<file path="config.mk">
export PLATFORM = ihp-sg13g2
export DESIGN_NAME = controlador_botoes
export DESIGN_NICKNAME = d
export VERILOG_FILES = /design/src/rtl/controlador_botoes.sv
export SDC_FILE = /design/constraint.sdc
export NUM_CORES = 1
export LEC_CHECK = 0
export CAP_MARGIN = 10
export CORE_ASPECT_RATIO = 1.4
export CORE_MARGIN = 20
export CORE_UTILIZATION = 24
export CTS_BUF_LIST = sg13g2_buf_16
export DETAILED_ROUTE_END_ITERATION = 10
export DONT_BUFFER_PORTS = 1
export GPL_TIMING_DRIVEN = 0
export SKIP_LAST_GASP = 1
export SLEW_MARGIN = 40
export SYNTH_ARGS = -nofsm -noshare
export SYNTH_HDL_FRONTEND = slang
export SYNTH_SLANG_ARGS = --single-unit
</file>
<file path="constraint.sdc">
create_clock -name clk -period 4.1 [get_ports clk]
set_clock_uncertainty 0.1 [all_clocks]
set_input_delay 0.205 -clock clk [delete_from_list [all_inputs] [get_ports clk]]
set_output_delay 0.205 -clock clk [all_outputs]
set_load 0.005 [all_outputs]
</file>
<file path="src/rtl/controlador_botoes.sv">
// controlador_botoes: multi-channel push-button front end.
//
// Each channel synchronises an asynchronous active-low button pin, debounces it and derives
// single-cycle press / release / long-press (hold) / auto-repeat event pulses.
//
// Parameters:
//   N             number of independent channels (>= 1)
//   DEB_CYCLES    consecutive disagreeing samples needed to accept a new level (>= 2)
//   HOLD_CYCLES   cycles from press_pulse to hold_pulse (>= 1)
//   REPEAT_CYCLES auto-repeat period after hold_pulse; 0 disables repeat
//
// Ports:
//   clk           system clock, rising edge
//   rst_n         asynchronous active-low reset
//   b_in          raw button pins, active-low (0 = pressed)
//   pressed       debounced level, 1 = pressed
//   press_pulse   one-cycle pulse on an accepted press
//   release_pulse one-cycle pulse on an accepted release
//   hold_pulse    one-cycle pulse after HOLD_CYCLES of continuous press
//   rep_pulse     one-cycle auto-repeat pulses while held past hold
module controlador_botoes #(
   parameter int unsigned N             = 4,
   parameter int unsigned DEB_CYCLES    = 16,
   parameter int unsigned HOLD_CYCLES   = 25_000_000,
   parameter int unsigned REPEAT_CYCLES = 5_000_000
) (
   input  logic         clk,
   input  logic         rst_n,
   input  logic [N-1:0] b_in,
   output logic [N-1:0] pressed,
   output logic [N-1:0] press_pulse,
   output logic [N-1:0] release_pulse,
   output logic [N-1:0] hold_pulse,
   output logic [N-1:0] rep_pulse
);

   localparam int unsigned DW   = $clog2(DEB_CYCLES);
   localparam int unsigned HMAX = (HOLD_CYCLES > REPEAT_CYCLES) ? HOLD_CYCLES : REPEAT_CYCLES;
   localparam int unsigned HW   = $clog2(HMAX + 1);

   localparam logic [DW-1:0] DEB_LAST  = DW'(DEB_CYCLES - 1);
   localparam logic [HW-1:0] HOLD_LAST = HW'(HOLD_CYCLES - 1);
   // Only meaningful when REPEAT_CYCLES > 0; the repeat branch is disabled otherwise.
   localparam logic [HW-1:0] REP_LAST  = HW'(REPEAT_CYCLES - 1);

   typedef enum logic {PhWaitHold, PhRepeat} phase_e;

   for (genvar g = 0; g < N; g++) begin : g_chan
      logic          sync1_q;
      logic          sync2_q;
      logic          raw;
      logic          accept;
      logic [DW-1:0] deb_cnt_q;
      logic [HW-1:0] hold_cnt_q;
      phase_e        phase_q;
      logic          pressed_q;
      logic          press_q;
      logic          release_q;
      logic          hold_q;
      logic          rep_q;

      assign raw    = ~sync2_q;
      // New level accepted on this edge.
      assign accept = (raw != pressed_q) && (deb_cnt_q == DEB_LAST);

      always_ff @(posedge clk or negedge rst_n) begin
         if (!rst_n) begin
            sync1_q    <= 1'b1;
            sync2_q    <= 1'b1;
            deb_cnt_q  <= '0;
            hold_cnt_q <= '0;
            phase_q    <= PhWaitHold;
            pressed_q  <= 1'b0;
            press_q    <= 1'b0;
            release_q  <= 1'b0;
            hold_q     <= 1'b0;
            rep_q      <= 1'b0;
         end else begin
            sync1_q   <= b_in[g];
            sync2_q   <= sync1_q;
            press_q   <= 1'b0;
            release_q <= 1'b0;
            hold_q    <= 1'b0;
            rep_q     <= 1'b0;

            // Debounce: any agreeing sample restarts the count.
            if (raw == pressed_q) begin
               deb_cnt_q <= '0;
            end else if (accept) begin
               deb_cnt_q <= '0;
               pressed_q <= raw;
               press_q   <= raw;
               release_q <= ~raw;
            end else begin
               deb_cnt_q <= deb_cnt_q + DW'(1);
            end

            // Hold / repeat; a release accepted on this edge overrides any expiring count.
            if (!pressed_q || accept) begin
               hold_cnt_q <= '0;
               phase_q    <= PhWaitHold;
            end else if (phase_q == PhWaitHold) begin
               if (hold_cnt_q == HOLD_LAST) begin
                  hold_q     <= 1'b1;
                  hold_cnt_q <= '0;
                  phase_q    <= PhRepeat;
               end else begin
                  hold_cnt_q <= hold_cnt_q + HW'(1);
               end
            end else if (REPEAT_CYCLES != 0) begin
               if (hold_cnt_q == REP_LAST) begin
                  rep_q      <= 1'b1;
                  hold_cnt_q <= '0;
               end else begin
                  hold_cnt_q <= hold_cnt_q + HW'(1);
               end
            end else begin
               hold_cnt_q <= '0;
            end
         end
      end

      assign pressed[g]       = pressed_q;
      assign press_pulse[g]   = press_q;
      assign release_pulse[g] = release_q;
      assign hold_pulse[g]    = hold_q;
      assign rep_pulse[g]     = rep_q;
   end

endmodule
</file>
Yosys cells after proc, flatten, opt, wreduce, memory -nomap -nowiden
Cells that the tools add are included.
W data, S select, Z words.
Cells by class
  add/sub/neg operators: 8
  equality and inequality tests: 20
  muxes and demuxes: 72
  bitwise operators: 8
  reductions and logical operators: 16
Operator list (number)
  $mux W25: 16
  $add A25 B1 Y25 const B: 4
  $eq A25 B23 Y1 const B: 4
  $eq A25 B25 Y1 const B: 4
  $mux W1: 48
  $mux W4: 8
  $add A4 B1 Y4 const B: 4
  $eq A4 B4 Y1 const B: 4
  $not A1 Y1: 8
  $reduce_and A2 Y1: 4
  $eq A1 B1 Y1: 4
  $logic_and A1 B1 Y1: 4
  $logic_not A1 Y1: 4
  $logic_or A1 B1 Y1: 4
  $ne A1 B1 Y1: 4
Word-level totals
  flip-flop bits (word level): 148
  input port bits: 6
  output and inout bits: 20
  word-level logic and storage cells: 164

Logic depth before layout (Yosys ltp)
Gate-level depths: netlist (run 1).
  depth in word-level cells: 5
  gate-level depth with buffers: 8
  gate-level depth less buffers: 5

Least setup slack after synthesis (run 1)
No wires, ideal clock.
  path type: flip-flop to flip-flop
  from: register g_chan[3].hold_cnt_q[0]
  to: register g_chan[3].hold_cnt_q[19]
  library setup time: 0.120 ns
  arrival: 1.078 ns
  path slack: 2.801 ns
  stages on the path, launching flop included: 9
  period minus slack after synthesis: 1.299 ns
  cell sequence: dfrbpq_1 > buf_8 > nand4_1 > buf_4 > nor4_2 > buf_2 > nand4_1 > xor2_1 > nor2_2
Between the ends
  word-level cells in the longest chain between the ends: 4
  elaborated cells on any way between the ends: 7
Ends and longest elaborated chain
  start: declaration: RTL line 54  | logic [HW-1:0] hold_cnt_q;
  start signal: assignment: RTL line 108  | hold_cnt_q <= hold_cnt_q + HW'(1);
  start signal: assignment: RTL line 115  | hold_cnt_q <= hold_cnt_q + HW'(1);
  $add A25 B1 Y25, or another cell as far along: RTL line 108, 115
  $mux W25, on equally long branches: RTL line 103, 111
  $mux W25 *: RTL line 102  | end else if (phase_q == PhWaitHold) begin
  $mux W25 *: RTL line 99  | if (!pressed_q || accept) begin
Every way passes the cells marked *; elsewhere a longest branch is shown, timed or not.
A chain may end at the register's enable or synchronous reset.

Final worst setup path (run 1)
  from: register g_chan[0].hold_cnt_q[1]
  to: register g_chan[0].hold_cnt_q[17]
Between the ends
  word-level cells in the longest chain between the ends: 4
  elaborated cells on any way between the ends: 7
Ends and longest elaborated chain (RTL line)
  start: declaration: 54
  start signal: assignment: 108
  start signal: assignment: 115
  $add A25 B1 Y25, or another cell as far along: 108, 115
  $mux W25, on equally long branches: 103, 111
  $mux W25 *: 102
  $mux W25 *: 99
Marked as above.

==> impl_metrics.env, run 1 <==
export IMPL_status="complete, but fails checks"
export IMPL_violations="negative hold slack, max-fanout violations"
export IMPL_grt_pass1_vias=5093
export IMPL_routed_wl_mm=19.2
export IMPL_ant_nets=0
export IMPL_die_width_um=237
export IMPL_fin_util_pct=29.1
export IMPL_start_util_pct=24.4
export IMPL_postCtsSetupRepairBufs=0
export IMPL_num_io_pins=26
export IMPL_grtUsageTotal_pct=3.58
export IMPL_rows=72
export IMPL_final_area_um2=15600
export IMPL_cp_start_kind="flip-flop"
export IMPL_cap_violations=0
export IMPL_synthTopCellsByCount="148 x dfrbpq_1, 126 x nor2_1, 63 x xor2_1"
export IMPL_worstMarginPinSlew_ns=0.378
export IMPL_drc=0
export IMPL_synth_cells=728
export IMPL_grt_max_degree=147
export IMPL_synth_area_um2=13100
export IMPL_drive_gt1_share_pct=11.5
export IMPL_critical_path_top_delay_family="simple AND/OR/NAND/NOR gates"
export IMPL_ys_flop_type="dfrbpq_1"
export IMPL_avgSynthCellArea_um2=18.0
export IMPL_htreeDepth=5
export IMPL_ys_seq_area_share_pct=55.4
export IMPL_drv_fanout=1
export IMPL_antenna_found_initial=0
export IMPL_clock_sinks=148
export IMPL_ys_ff_latch=148
export IMPL_powerDensity_nw_per_um2=278
export IMPL_ys_top_cells_by_area="dfrbpq_1 55%, nor2_1 7.0%, xor2_1 7.0%"
export IMPL_fin_crit_sh_pct=38.8
export IMPL_vdd_drop_max_uv=2480
export IMPL_hold_path_class="in2async"
export IMPL_hold_ws_ns=-0.0683
export IMPL_dr_total_vias=5019
export IMPL_setup_viol=0
export IMPL_firstDrtPassIters=4
export IMPL_max_slew_margin_rel_pct=84.9
export IMPL_gp_congestion=0.460
export IMPL_syn_to_final_growth_pct=19.2
export IMPL_hold_viol=90
export IMPL_synthDominantCellAreaShare_pct=55.4
export IMPL_numCtsBuffers=49
export IMPL_cp_cell_sequence="nand4_1 -> buf_2 -> nor4_2 -> buf_2 -> buf_1 -> nand4_1 -> xor2_1 -> nor2_1"
export IMPL_cp_arrival_ns=1.66
export IMPL_path_clk_slew_ns=0.02
export IMPL_synth_distinct_cells=31
export IMPL_drv_slew=0
export IMPL_cts_tree="built"
export IMPL_core_area_um2=53600
export IMPL_crit_buf_inv=3
export IMPL_numPortBuffers=0
export IMPL_overflow=0
export IMPL_die_h_um=316
export IMPL_crit_path_end_kind="flip-flop"
export IMPL_leakage_nw=2470
export IMPL_wl_per_cell_um=23.7
export IMPL_first_iter_violations=252
export IMPL_cp_data_required_time_ns=4.16
export IMPL_syn_num_nets=734
export IMPL_n_tap_cell=0
export IMPL_slowest_delay_ns=0.24
export IMPL_critical_path_peak_fanout=8
export IMPL_post_dp_hpwl_mm=12.4
export IMPL_synth_largest_area_cell="dfrbpq_1"
export IMPL_insertion_delay_ns=0.29
export IMPL_antenna_cells=0
export IMPL_grt_first_pass_wirelength_mm=31.6
export IMPL_rsz0062_at_grt="no"
export IMPL_clockRootBuffer="buf_16"
export IMPL_slowest_stage="nor4_2"
export IMPL_yosys_warnings=1
export IMPL_tns_ns=0
export IMPL_cts_buffer_depth=3
export IMPL_min_period_ns=1.59
export IMPL_place_area_um2=13200
export IMPL_worstSetupPathType="reg2reg"
export IMPL_nNetsFinal=804
export IMPL_synth_most_common_cell="dfrbpq_1"
export IMPL_via_per_inst=6.21
export IMPL_die_area_um2=75100
export IMPL_n_fill_cell=3510
export IMPL_fmax_mhz=628
## cells by family (layout without fill, tap and decap cells)
logic type                Yosys count  in the layout  synth area share, %
muxes                               2              2                0.277
xor gates and xnor gates          105            105                 11.6
AOI/OAI and AO/OA                  18             18                 1.30
and+or+nand+nor                   362            362                 25.3
buffers and inverters              93            173                 6.11
DFF                               148            148                 55.4
## registers in the layout, indices dropped and copies added (netlist names)
signal and flops:
g_chan.hold_q 4, g_chan.press_q 4, g_chan.sync1_q 4, g_chan.deb_cnt_q 16, g_chan.sync2_q 4, g_chan.hold_cnt_q 100, g_chan.phase_q 4, g_chan.rep_q 4
g_chan.release_q 4, g_chan.pressed_q 4
## cell usage in the layout, fill, tap and decap left out, drive strengths merged, types with 3 or more instances in the layout
cell,count
dfrbpq,148
nor2,132
buf,122
xor2,63
nand4,50
inv,42
xnor2,42
nand2,41
nand3,30
nor4,22
nor3,21
and2,19
o21ai,11
and4,11
or2,9
nand2b,9
dlygate4sd3,9
nor2b,7
or3,6
a21oi,5
or4,3
## worst paths after layout
| path | startpoint | to | slack, ns | cells after the start |
|---|---|---|---|---|
| max in group asynchronous | rst_n | g_chan[3].release_q$_DFF_PN0_ | 3.40 | 1 |
| worst max-delay path | g_chan[0].hold_cnt_q[1]$_DFF_PN0_ | g_chan[0].hold_cnt_q[17]$_DFF_PN0_ | 2.51 | 8 |
| min in group clk | g_chan[1].sync1_q$_DFF_PN1_ | g_chan[1].sync2_q$_DFF_PN1_ | 0.09 | 0 |
| worst max register to register | g_chan[0].hold_cnt_q[1]$_DFF_PN0_ | g_chan[0].hold_cnt_q[17]$_DFF_PN0_ | 2.51 | 8 |
| worst min-delay path | rst_n | g_chan[3].hold_cnt_q[8]$_DFF_PN0_ | -0.07 | 0 |
| worst min register to register | g_chan[1].sync1_q$_DFF_PN1_ | g_chan[1].sync2_q$_DFF_PN1_ | 0.09 | 0 |
## metal layers
layer | wire [um] | vias up | part of all wire (%) | global-route usage, %
Metal3 | 7190 | 72 | 38 | 4.88
Metal4 | 370 | 0 | 1.9 | 0
Metal1 | - | 2679 | - | -
Metal5 | 0 | - | 0 | 0
Metal2 | 11600 | 2268 | 61 | 9.96
## stage by stage
stage | cells | hold slack (ns) | total power [mW] | setup WS (ns)
final | 808 | -0.0683 | 4.34 | 2.51
after global routing | 808 | 0.00828 | 4.44 | 2.33
after CTS | 806 | 0.0403 | 4.37 | 2.49
after detailed placement | 738 | 0.0842 | 2.00 | 2.51
after global placement | 728 | 0.0843 | 2.00 | 2.62
after floorplan | 728 | 0.0836 | 2.00 | 2.80
## final cells by class
type / count / area, um^2 / share of cell area [%]
plain buffers: 63 / 637 / 4.08
clock inverters: 12 / 65.3 / 0.419
flip-flops and latches: 148 / 7250 / 46.5
inverters: 30 / 163 / 1.05
multi-input cells: 487 / 5040 / 32.3
clock buffers: 49 / 2220 / 14.3
repair buffers: 19 / 220 / 1.41
## report_power, final
group | total (mW) | switching [mW] | internal, mW
combinational | 0.0179 | 0.00715 | 0.0106
sequential | 1.98 | 0.00791 | 1.97
clock | 2.34 | 0.604 | 1.74
total | 4.34 | 0.619 | 3.72
## what timing repair did
| action | in CTS | in global routing |
|---|---|---|
| endpoints found under the hold margin | 5 | 7 |
| hold buffers | 7 | 2 |
| resized for setup | 0 | 0 |
Power figures use the tool's default switching activity.
==> run 2, diff against run 1 <==
==> constraint.sdc (replaced) <==
create_clock -name clk -period 1.49 [get_ports clk]
set_clock_uncertainty 0.1 [all_clocks]
set_input_delay 0.0745 -clock clk [delete_from_list [all_inputs] [get_ports clk]]
set_output_delay 0.0745 -clock clk [all_outputs]
set_load 0.005 [all_outputs]
==> run 2 against run 1 <==
The run still ends with negative hold slack, max-fanout violations unresolved. Worst setup slack lost 2.4 ns. Register-to-register slack lost 2.4 ns. Sequential share of layout area shrank 0.70 points. Via count grew 2.6%. Die area is the same. Clock power grew to 2.8 times the previous value. Sequential power grew to 2.7 times the previous value. Largest power group unchanged.
==> impl_metrics.env, run 2 (same netlist as run 1, synthesis figures left out) <==
export IMPL_grt_first_pass_wirelength_mm=31.7
export IMPL_wl_per_cell_um=24.0
export IMPL_critical_path_peak_fanout=8
export IMPL_status="complete, but fails checks"
export IMPL_numPortBuffers=0
export IMPL_dp_slack_ns=-0.0959
export IMPL_slowest_delay_ns=0.18
export IMPL_drv_fanout=2
export IMPL_clkPwrFrac_pct=53.9
export IMPL_firstDrtPassIters=5
export IMPL_hold_ws_ns=-0.178
export IMPL_worstSetupPathType="reg2reg"
export IMPL_vdd_drop_max_uv=7630
export IMPL_start_util_pct=24.4
export IMPL_regMostFlops="g_chan.hold_cnt_q"
export IMPL_n_tap_cell=0
export IMPL_antenna_cells=0
export IMPL_powerDensity_nw_per_um2=754
export IMPL_num_io_pins=26
export IMPL_syn_to_final_growth_pct=21.3
export IMPL_fin_ws_ns=0.0651
export IMPL_grtUsageTotal_pct=3.60
export IMPL_ant_nets=0
export IMPL_drc=0
export IMPL_cp_data_required_time_ns=1.57
export IMPL_die_width_um=237
export IMPL_intPower_mw=10.2
export IMPL_die_h_um=316
export IMPL_place_area_um2=13200
export IMPL_violations="negative hold slack, max-fanout violations"
export IMPL_core_area_um2=53600
export IMPL_cp_start_kind="flip-flop"
export IMPL_clockRootBuffer="buf_16"
export IMPL_worstMarginPinSlew_ns=0.365
export IMPL_cts_tree="built"
export IMPL_hold_path_class="in2async"
export IMPL_grt_pass1_vias=5093
export IMPL_htreeDepth=5
export IMPL_switching_power_mw=1.72
export IMPL_largest_reg_flops=100
export IMPL_reg_top3="g_chan.hold_cnt_q x100, g_chan.deb_cnt_q x16"
export IMPL_numCtsBuffers=49
export IMPL_drive_gt1_share_pct=14.3
export IMPL_crit_path_end_kind="flip-flop"
export IMPL_critPathMostFrequentCell="buf_2"
export IMPL_overflow=0
export IMPL_swShare_pct=14.4
export IMPL_final_common_cell="dfrbpq_1"
export IMPL_cap_violations=0
export IMPL_final_area_um2=15900
export IMPL_die_area_um2=75100
export IMPL_path_clk_slew_ns=0.02
export IMPL_max_slew_margin_rel_pct=85.5
export IMPL_setup_viol=0
export IMPL_routed_wl_mm=19.9
export IMPL_leakage_nw=2460
export IMPL_cts_buffer_depth=3
export IMPL_n_fill_cell=3494
export IMPL_antenna_found_initial=0
export IMPL_dr_total_vias=5149
export IMPL_cp_arrival_ns=1.51
export IMPL_pwr_share_seq_pct=45.5
export IMPL_hold_viol=86
export IMPL_via_per_inst=6.20
export IMPL_drv_slew=0
export IMPL_tns_ns=0
export IMPL_slowest_stage="dfrbpq_1"
export IMPL_insertion_delay_ns=0.29
export IMPL_post_dp_hpwl_mm=12.4
export IMPL_comb_power_share_pct=0.6
export IMPL_min_period_ns=1.42
export IMPL_fin_crit_sh_pct=95.6
export IMPL_layout_common_cells="139 x dfrbpq_1, 126 x nor2_1, 63 x xor2_1, 54 x buf_1"
export IMPL_rsz0062_at_grt="yes"
export IMPL_fmax_mhz=702
export IMPL_nNetsFinal=826
export IMPL_gp_congestion=0.460
export IMPL_clock_sinks=148
export IMPL_rows=72
export IMPL_cp_cell_sequence="buf_8 -> buf_2 -> and4_1 -> nand4_1 -> buf_2 -> nor4_2 -> nand2_1 -> mux2_1"
export IMPL_grt_max_degree=149
export IMPL_first_iter_violations=247
==> run 2: changes by cell type in the layout (fill, tap and decap cells not counted), sizes merged <==
cell	previous run	this run
dlygate4sd3	9	7
buf	122	146
==> run 2: repair_timing <==
action / CTS / global route
pin swaps: 7 / 22
hold buffers: 4 / 4
setup buffers: 5 / 20
endpoints found under the hold margin: 115 / 52
endpoints found under the setup margin: 30 / 63
gates resized for setup: 7 / 19
==> run 2: metal layers <==
layer / wire length [um] / track usage (%) / share of wire (%) / vias to the layer above
Metal1: - / - / - / 2720
Metal2: 12200 / 10.1 / 61 / 2319
Metal3: 7260 / 4.84 / 36 / 105
Metal4: 483 / 0 / 2.4 / 5
Metal5: 11 / 0 / 0.055 / -
==> run 2: metrics by stage <==
stage / std cells / util, % / total power, mW
floorplan: 728 / - / 5.50
global placement: 728 / 24.4 / 5.51
detailed placement: 738 / 24.6 / 5.51
CTS: 806 / 29.0 / 12.0
global route: 830 / 29.6 / 12.2
finish: 830 / 29.6 / 12.0
==> run 2: power groups by stage <==
stage	logic (mW)	clock network [mW]	registers [mW]
3_5_place_dp	0.0308	0	5.48
3_3_place_gp	0.0297	0	5.48
4_1_cts	0.0381	6.53	5.44
5_1_grt	0.0783	6.72	5.45
6_report	0.0692	6.45	5.44
2_1_floorplan	0.0263	0	5.48
==> run 2: path summary, 6_finish.rpt <==
kind / from / cells past startpoint / endpoint / slack, ns
max in group asynchronous: rst_n / 2 / g_chan[3].hold_cnt_q[15]$_DFF_PN0_ / 0.75
hold / removal: rst_n / 0 / g_chan[0].hold_cnt_q[15]$_DFF_PN0_ / -0.18
setup / recovery: g_chan[2].hold_cnt_q[7]$_DFF_PN0_ / 8 / g_chan[2].hold_cnt_q[23]$_DFF_PN0_ / 0.07
hold reg to reg: g_chan[1].sync1_q$_DFF_PN1_ / 0 / g_chan[1].sync2_q$_DFF_PN1_ / 0.09
setup reg to reg: g_chan[2].hold_cnt_q[7]$_DFF_PN0_ / 8 / g_chan[2].hold_cnt_q[23]$_DFF_PN0_ / 0.07
min in group clk: b_in[2] / 2 / g_chan[2].sync1_q$_DFF_PN1_ / 0.09
==> run 2: critical path, delay by kind of cell, from the launching register on <==
family	cells	cell delay [ns]
flip-flops	1	0.18
multiplexers	1	0.14
AND/OR/NAND/NOR	4	0.58
buffers and inverters	3	0.31
==> run 2: layout make-up <==
type                       count  area (um^2)  share of cell area [%]
timing repair buffer          43          466                    2.94
multi-input combinational    487         5060                    31.9
clock inverter                12         65.3                   0.412
buffer                        61          624                    3.93
inverter                      30          163                    1.03
sequential                   148         7270                    45.8
clock buffer                  49         2220                    14.0
==> run 3, diff against run 2 <==
--- a/config.mk
+++ b/config.mk
@@ -8,11 +8,12 @@
 export CAP_MARGIN = 10
 export CORE_ASPECT_RATIO = 1.4
 export CORE_MARGIN = 20
-export CORE_UTILIZATION = 24
+export CORE_UTILIZATION = 58
 export CTS_BUF_LIST = sg13g2_buf_16
 export DETAILED_ROUTE_END_ITERATION = 10
 export DONT_BUFFER_PORTS = 1
 export GPL_TIMING_DRIVEN = 0
+export PLACE_DENSITY = 0.77
 export SKIP_LAST_GASP = 1
 export SLEW_MARGIN = 40
 export SYNTH_ARGS = -nofsm -noshare
==> run 3 against run 2 <==
The flow still finishes with violations (negative hold slack, max-fanout violations). Critical path depth grew 1. Cell count grew 1.6%. Largest power group unchanged. Worst setup slack lost 0.052 ns. First-iteration DRC count grew 33%. Final area grew 1.0%. Fmax shrank 3.5%. Global-route usage grew 3.9 points. Count of clock-buffer cells in the layout is the same. Die area shrank 52%. Clock power is essentially flat.
==> impl_metrics.env, run 3 (same netlist as run 1, synthesis figures left out) <==
export IMPL_status="complete, but fails checks"
export IMPL_violations="negative hold slack, max-fanout violations"
export IMPL_dr_total_vias=5389
export IMPL_vdd_drop_max_uv=11200
export IMPL_drive_gt1_share_pct=14.5
export IMPL_powerDensity_nw_per_um2=748
export IMPL_max_slew_margin_rel_pct=80.3
export IMPL_ant_nets=0
export IMPL_die_width_um=167
export IMPL_core_area_um2=22000
export IMPL_wl_per_cell_um=24.6
export IMPL_cp_cell_sequence="buf_8 -> nand4_1 -> buf_4 -> nor4_2 -> buf_2 -> buf_8 -> nand4_1 -> xor2_1 -> nor2_1"
export IMPL_num_io_pins=26
export IMPL_fmax_mhz=677
export IMPL_slowest_stage="dfrbpq_1"
export IMPL_critical_path_peak_fanout=8
export IMPL_n_tap_cell=0
export IMPL_cp_data_required_time_ns=1.55
export IMPL_antenna_cells=0
export IMPL_cts_buffer_depth=3
export IMPL_setup_viol=0
export IMPL_drt_metal2_wl_mm=12.8
export IMPL_drv_slew=0
export IMPL_largest_reg_flops=100
export IMPL_grt_first_pass_wirelength_mm=32.6
export IMPL_grtUsageTotal_pct=7.47
export IMPL_n_fill_cell=876
export IMPL_hold_path_class="in2async"
export IMPL_insertion_delay_ns=0.28
export IMPL_min_period_ns=1.48
export IMPL_start_util_pct=59.4
export IMPL_clockRootBuffer="buf_16"
export IMPL_cts_tree="built"
export IMPL_path_clk_slew_ns=0.02
export IMPL_routed_wl_mm=20.7
export IMPL_fin_ws_ns=0.0134
export IMPL_r2r_cells=9
export IMPL_slowest_delay_ns=0.18
export IMPL_antenna_found_initial=0
export IMPL_clock_sinks=148
export IMPL_worstMarginPinSlew_ns=0.494
export IMPL_first_iter_violations=329
export IMPL_wl_metal3_mm=7.02
export IMPL_cap_violations=0
export IMPL_drc=0
export IMPL_nNetsFinal=839
export IMPL_worstSetupPathType="reg2reg"
export IMPL_regMostFlops="g_chan.hold_cnt_q"
export IMPL_leakage_nw=513
export IMPL_hold_viol=64
export IMPL_via_per_inst=6.39
export IMPL_die_h_um=218
export IMPL_gp_congestion=0.477
export IMPL_cp_start_kind="flip-flop"
export IMPL_numCtsBuffers=49
export IMPL_reg_top3="g_chan.hold_cnt_q x100, g_chan.deb_cnt_q x16"
export IMPL_final_cells=843
export IMPL_drv_fanout=4
export IMPL_final_common_cell="dfrbpq_1"
export IMPL_rows=46
export IMPL_hold_ws_ns=-0.0402
export IMPL_die_area_um2=36400
export IMPL_r2r_slack_ns=0.01
export IMPL_cp_arrival_ns=1.53
export IMPL_timing_rr_end="g_chan[3].hold_cnt_q[21]$_DFF_PN0_"
export IMPL_overflow=0
export IMPL_htreeDepth=5
export IMPL_layout_common_cells="140 x dfrbpq_1, 126 x nor2_1, 66 x buf_1, 63 x xor2_1, 51 x buf_16"
export IMPL_firstDrtPassIters=4
export IMPL_post_dp_hpwl_mm=12.4
export IMPL_fin_crit_sh_pct=99.1
export IMPL_syn_to_final_growth_pct=22.5
export IMPL_placed_cells=738
export IMPL_grt_pass1_vias=5157
export IMPL_rsz0062_at_grt="yes"
export IMPL_dp_slack_ns=-0.137
export IMPL_reg2reg_from="g_chan[3].hold_cnt_q[0]$_DFF_PN0_"
export IMPL_crit_path_end_kind="flip-flop"
export IMPL_grt_max_degree=149
export IMPL_metal4WireLength_um=898
export IMPL_numPortBuffers=0
==> run 3: metal layers <==
| metal | vias to the layer above | part of all wire (%) | GRT usage [%] |
|---|---|---|---|
| Metal4 | 0 | 4.3 | 0.0738 |
| Metal1 | 2736 | - | - |
| Metal2 | 2486 | 62 | 22.4 |
| Metal5 | - | 0 | 0 |
| Metal3 | 167 | 34 | 9.07 |
==> run 3: layout make-up <==
| class | count | area (um^2) | share of cell area (%) |
|---|---|---|---|
| flip-flops and latches | 148 | 7260 | 45.3 |
| clock buffers | 49 | 2220 | 13.9 |
| inverters | 30 | 163 | 1.02 |
| plain buffers | 59 | 615 | 3.84 |
| multi-input cells | 487 | 5080 | 31.7 |
| clock inverters | 12 | 65.3 | 0.407 |
| repair buffers | 58 | 622 | 3.88 |
==> run 3: power breakdown <==
group          switching (mW)  internal (mW)
clock network            1.66           4.78
logic                  0.0670         0.0344
registers              0.0225           5.42
total                    1.75           10.2
==> run 3: worst max path at each step <==
stage / slack (ns) / to / startpoint
3_3_place_gp: 0.03 / g_chan[0].hold_cnt_q[17]$_DFF_PN0_ / g_chan[0].hold_cnt_q[0]$_DFF_PN0_
6_report: 0.01 / g_chan[3].hold_cnt_q[21]$_DFF_PN0_ / g_chan[3].hold_cnt_q[0]$_DFF_PN0_
3_5_place_dp: -0.14 / g_chan[0].hold_cnt_q[17]$_DFF_PN0_ / g_chan[0].hold_cnt_q[0]$_DFF_PN0_
2_1_floorplan: 0.19 / g_chan[3].hold_cnt_q[19]$_DFF_PN0_ / g_chan[3].hold_cnt_q[0]$_DFF_PN0_
4_1_cts: 0.0007 / g_chan[0].hold_cnt_q[14]$_DFF_PN0_ / g_chan[0].hold_cnt_q[0]$_DFF_PN0_
5_1_grt: -0.08 / g_chan[3].hold_cnt_q[21]$_DFF_PN0_ / g_chan[3].hold_cnt_q[0]$_DFF_PN0_
==> run 3: critical path: cells and delay by family (launching register included) <==
family | cells | cell delay (ns)
AND/OR/NAND/NOR | 4 | 0.51
buffers and inverters | 4 | 0.39
flip-flops | 1 | 0.18
XOR/XNOR | 1 | 0.16
==> run 3: per-stage QoR <==
stage	utilization [%]	cell area, um^2	setup TNS (ns)	power [mW]	hold WS [ns]
floorplan	-	13100	0	5.50	0.0253
global placement	59.4	13100	0	5.50	0.0260
detailed placement	59.7	13200	-1.77	5.51	0.0264
CTS	70.6	15600	0	11.9	-0.124
global route	72.8	16000	-1.05	12.2	0.00397
finish	72.8	16000	0	12.0	-0.0402
==> run 3: timing repair <==
item                                   CTS  global route
setup endpoints to repair               24            72
pin swaps                                5            27
resized for setup                        8            19
endpoints found under the hold margin  151            70
hold buffers                             4             3
setup buffers                            4            37
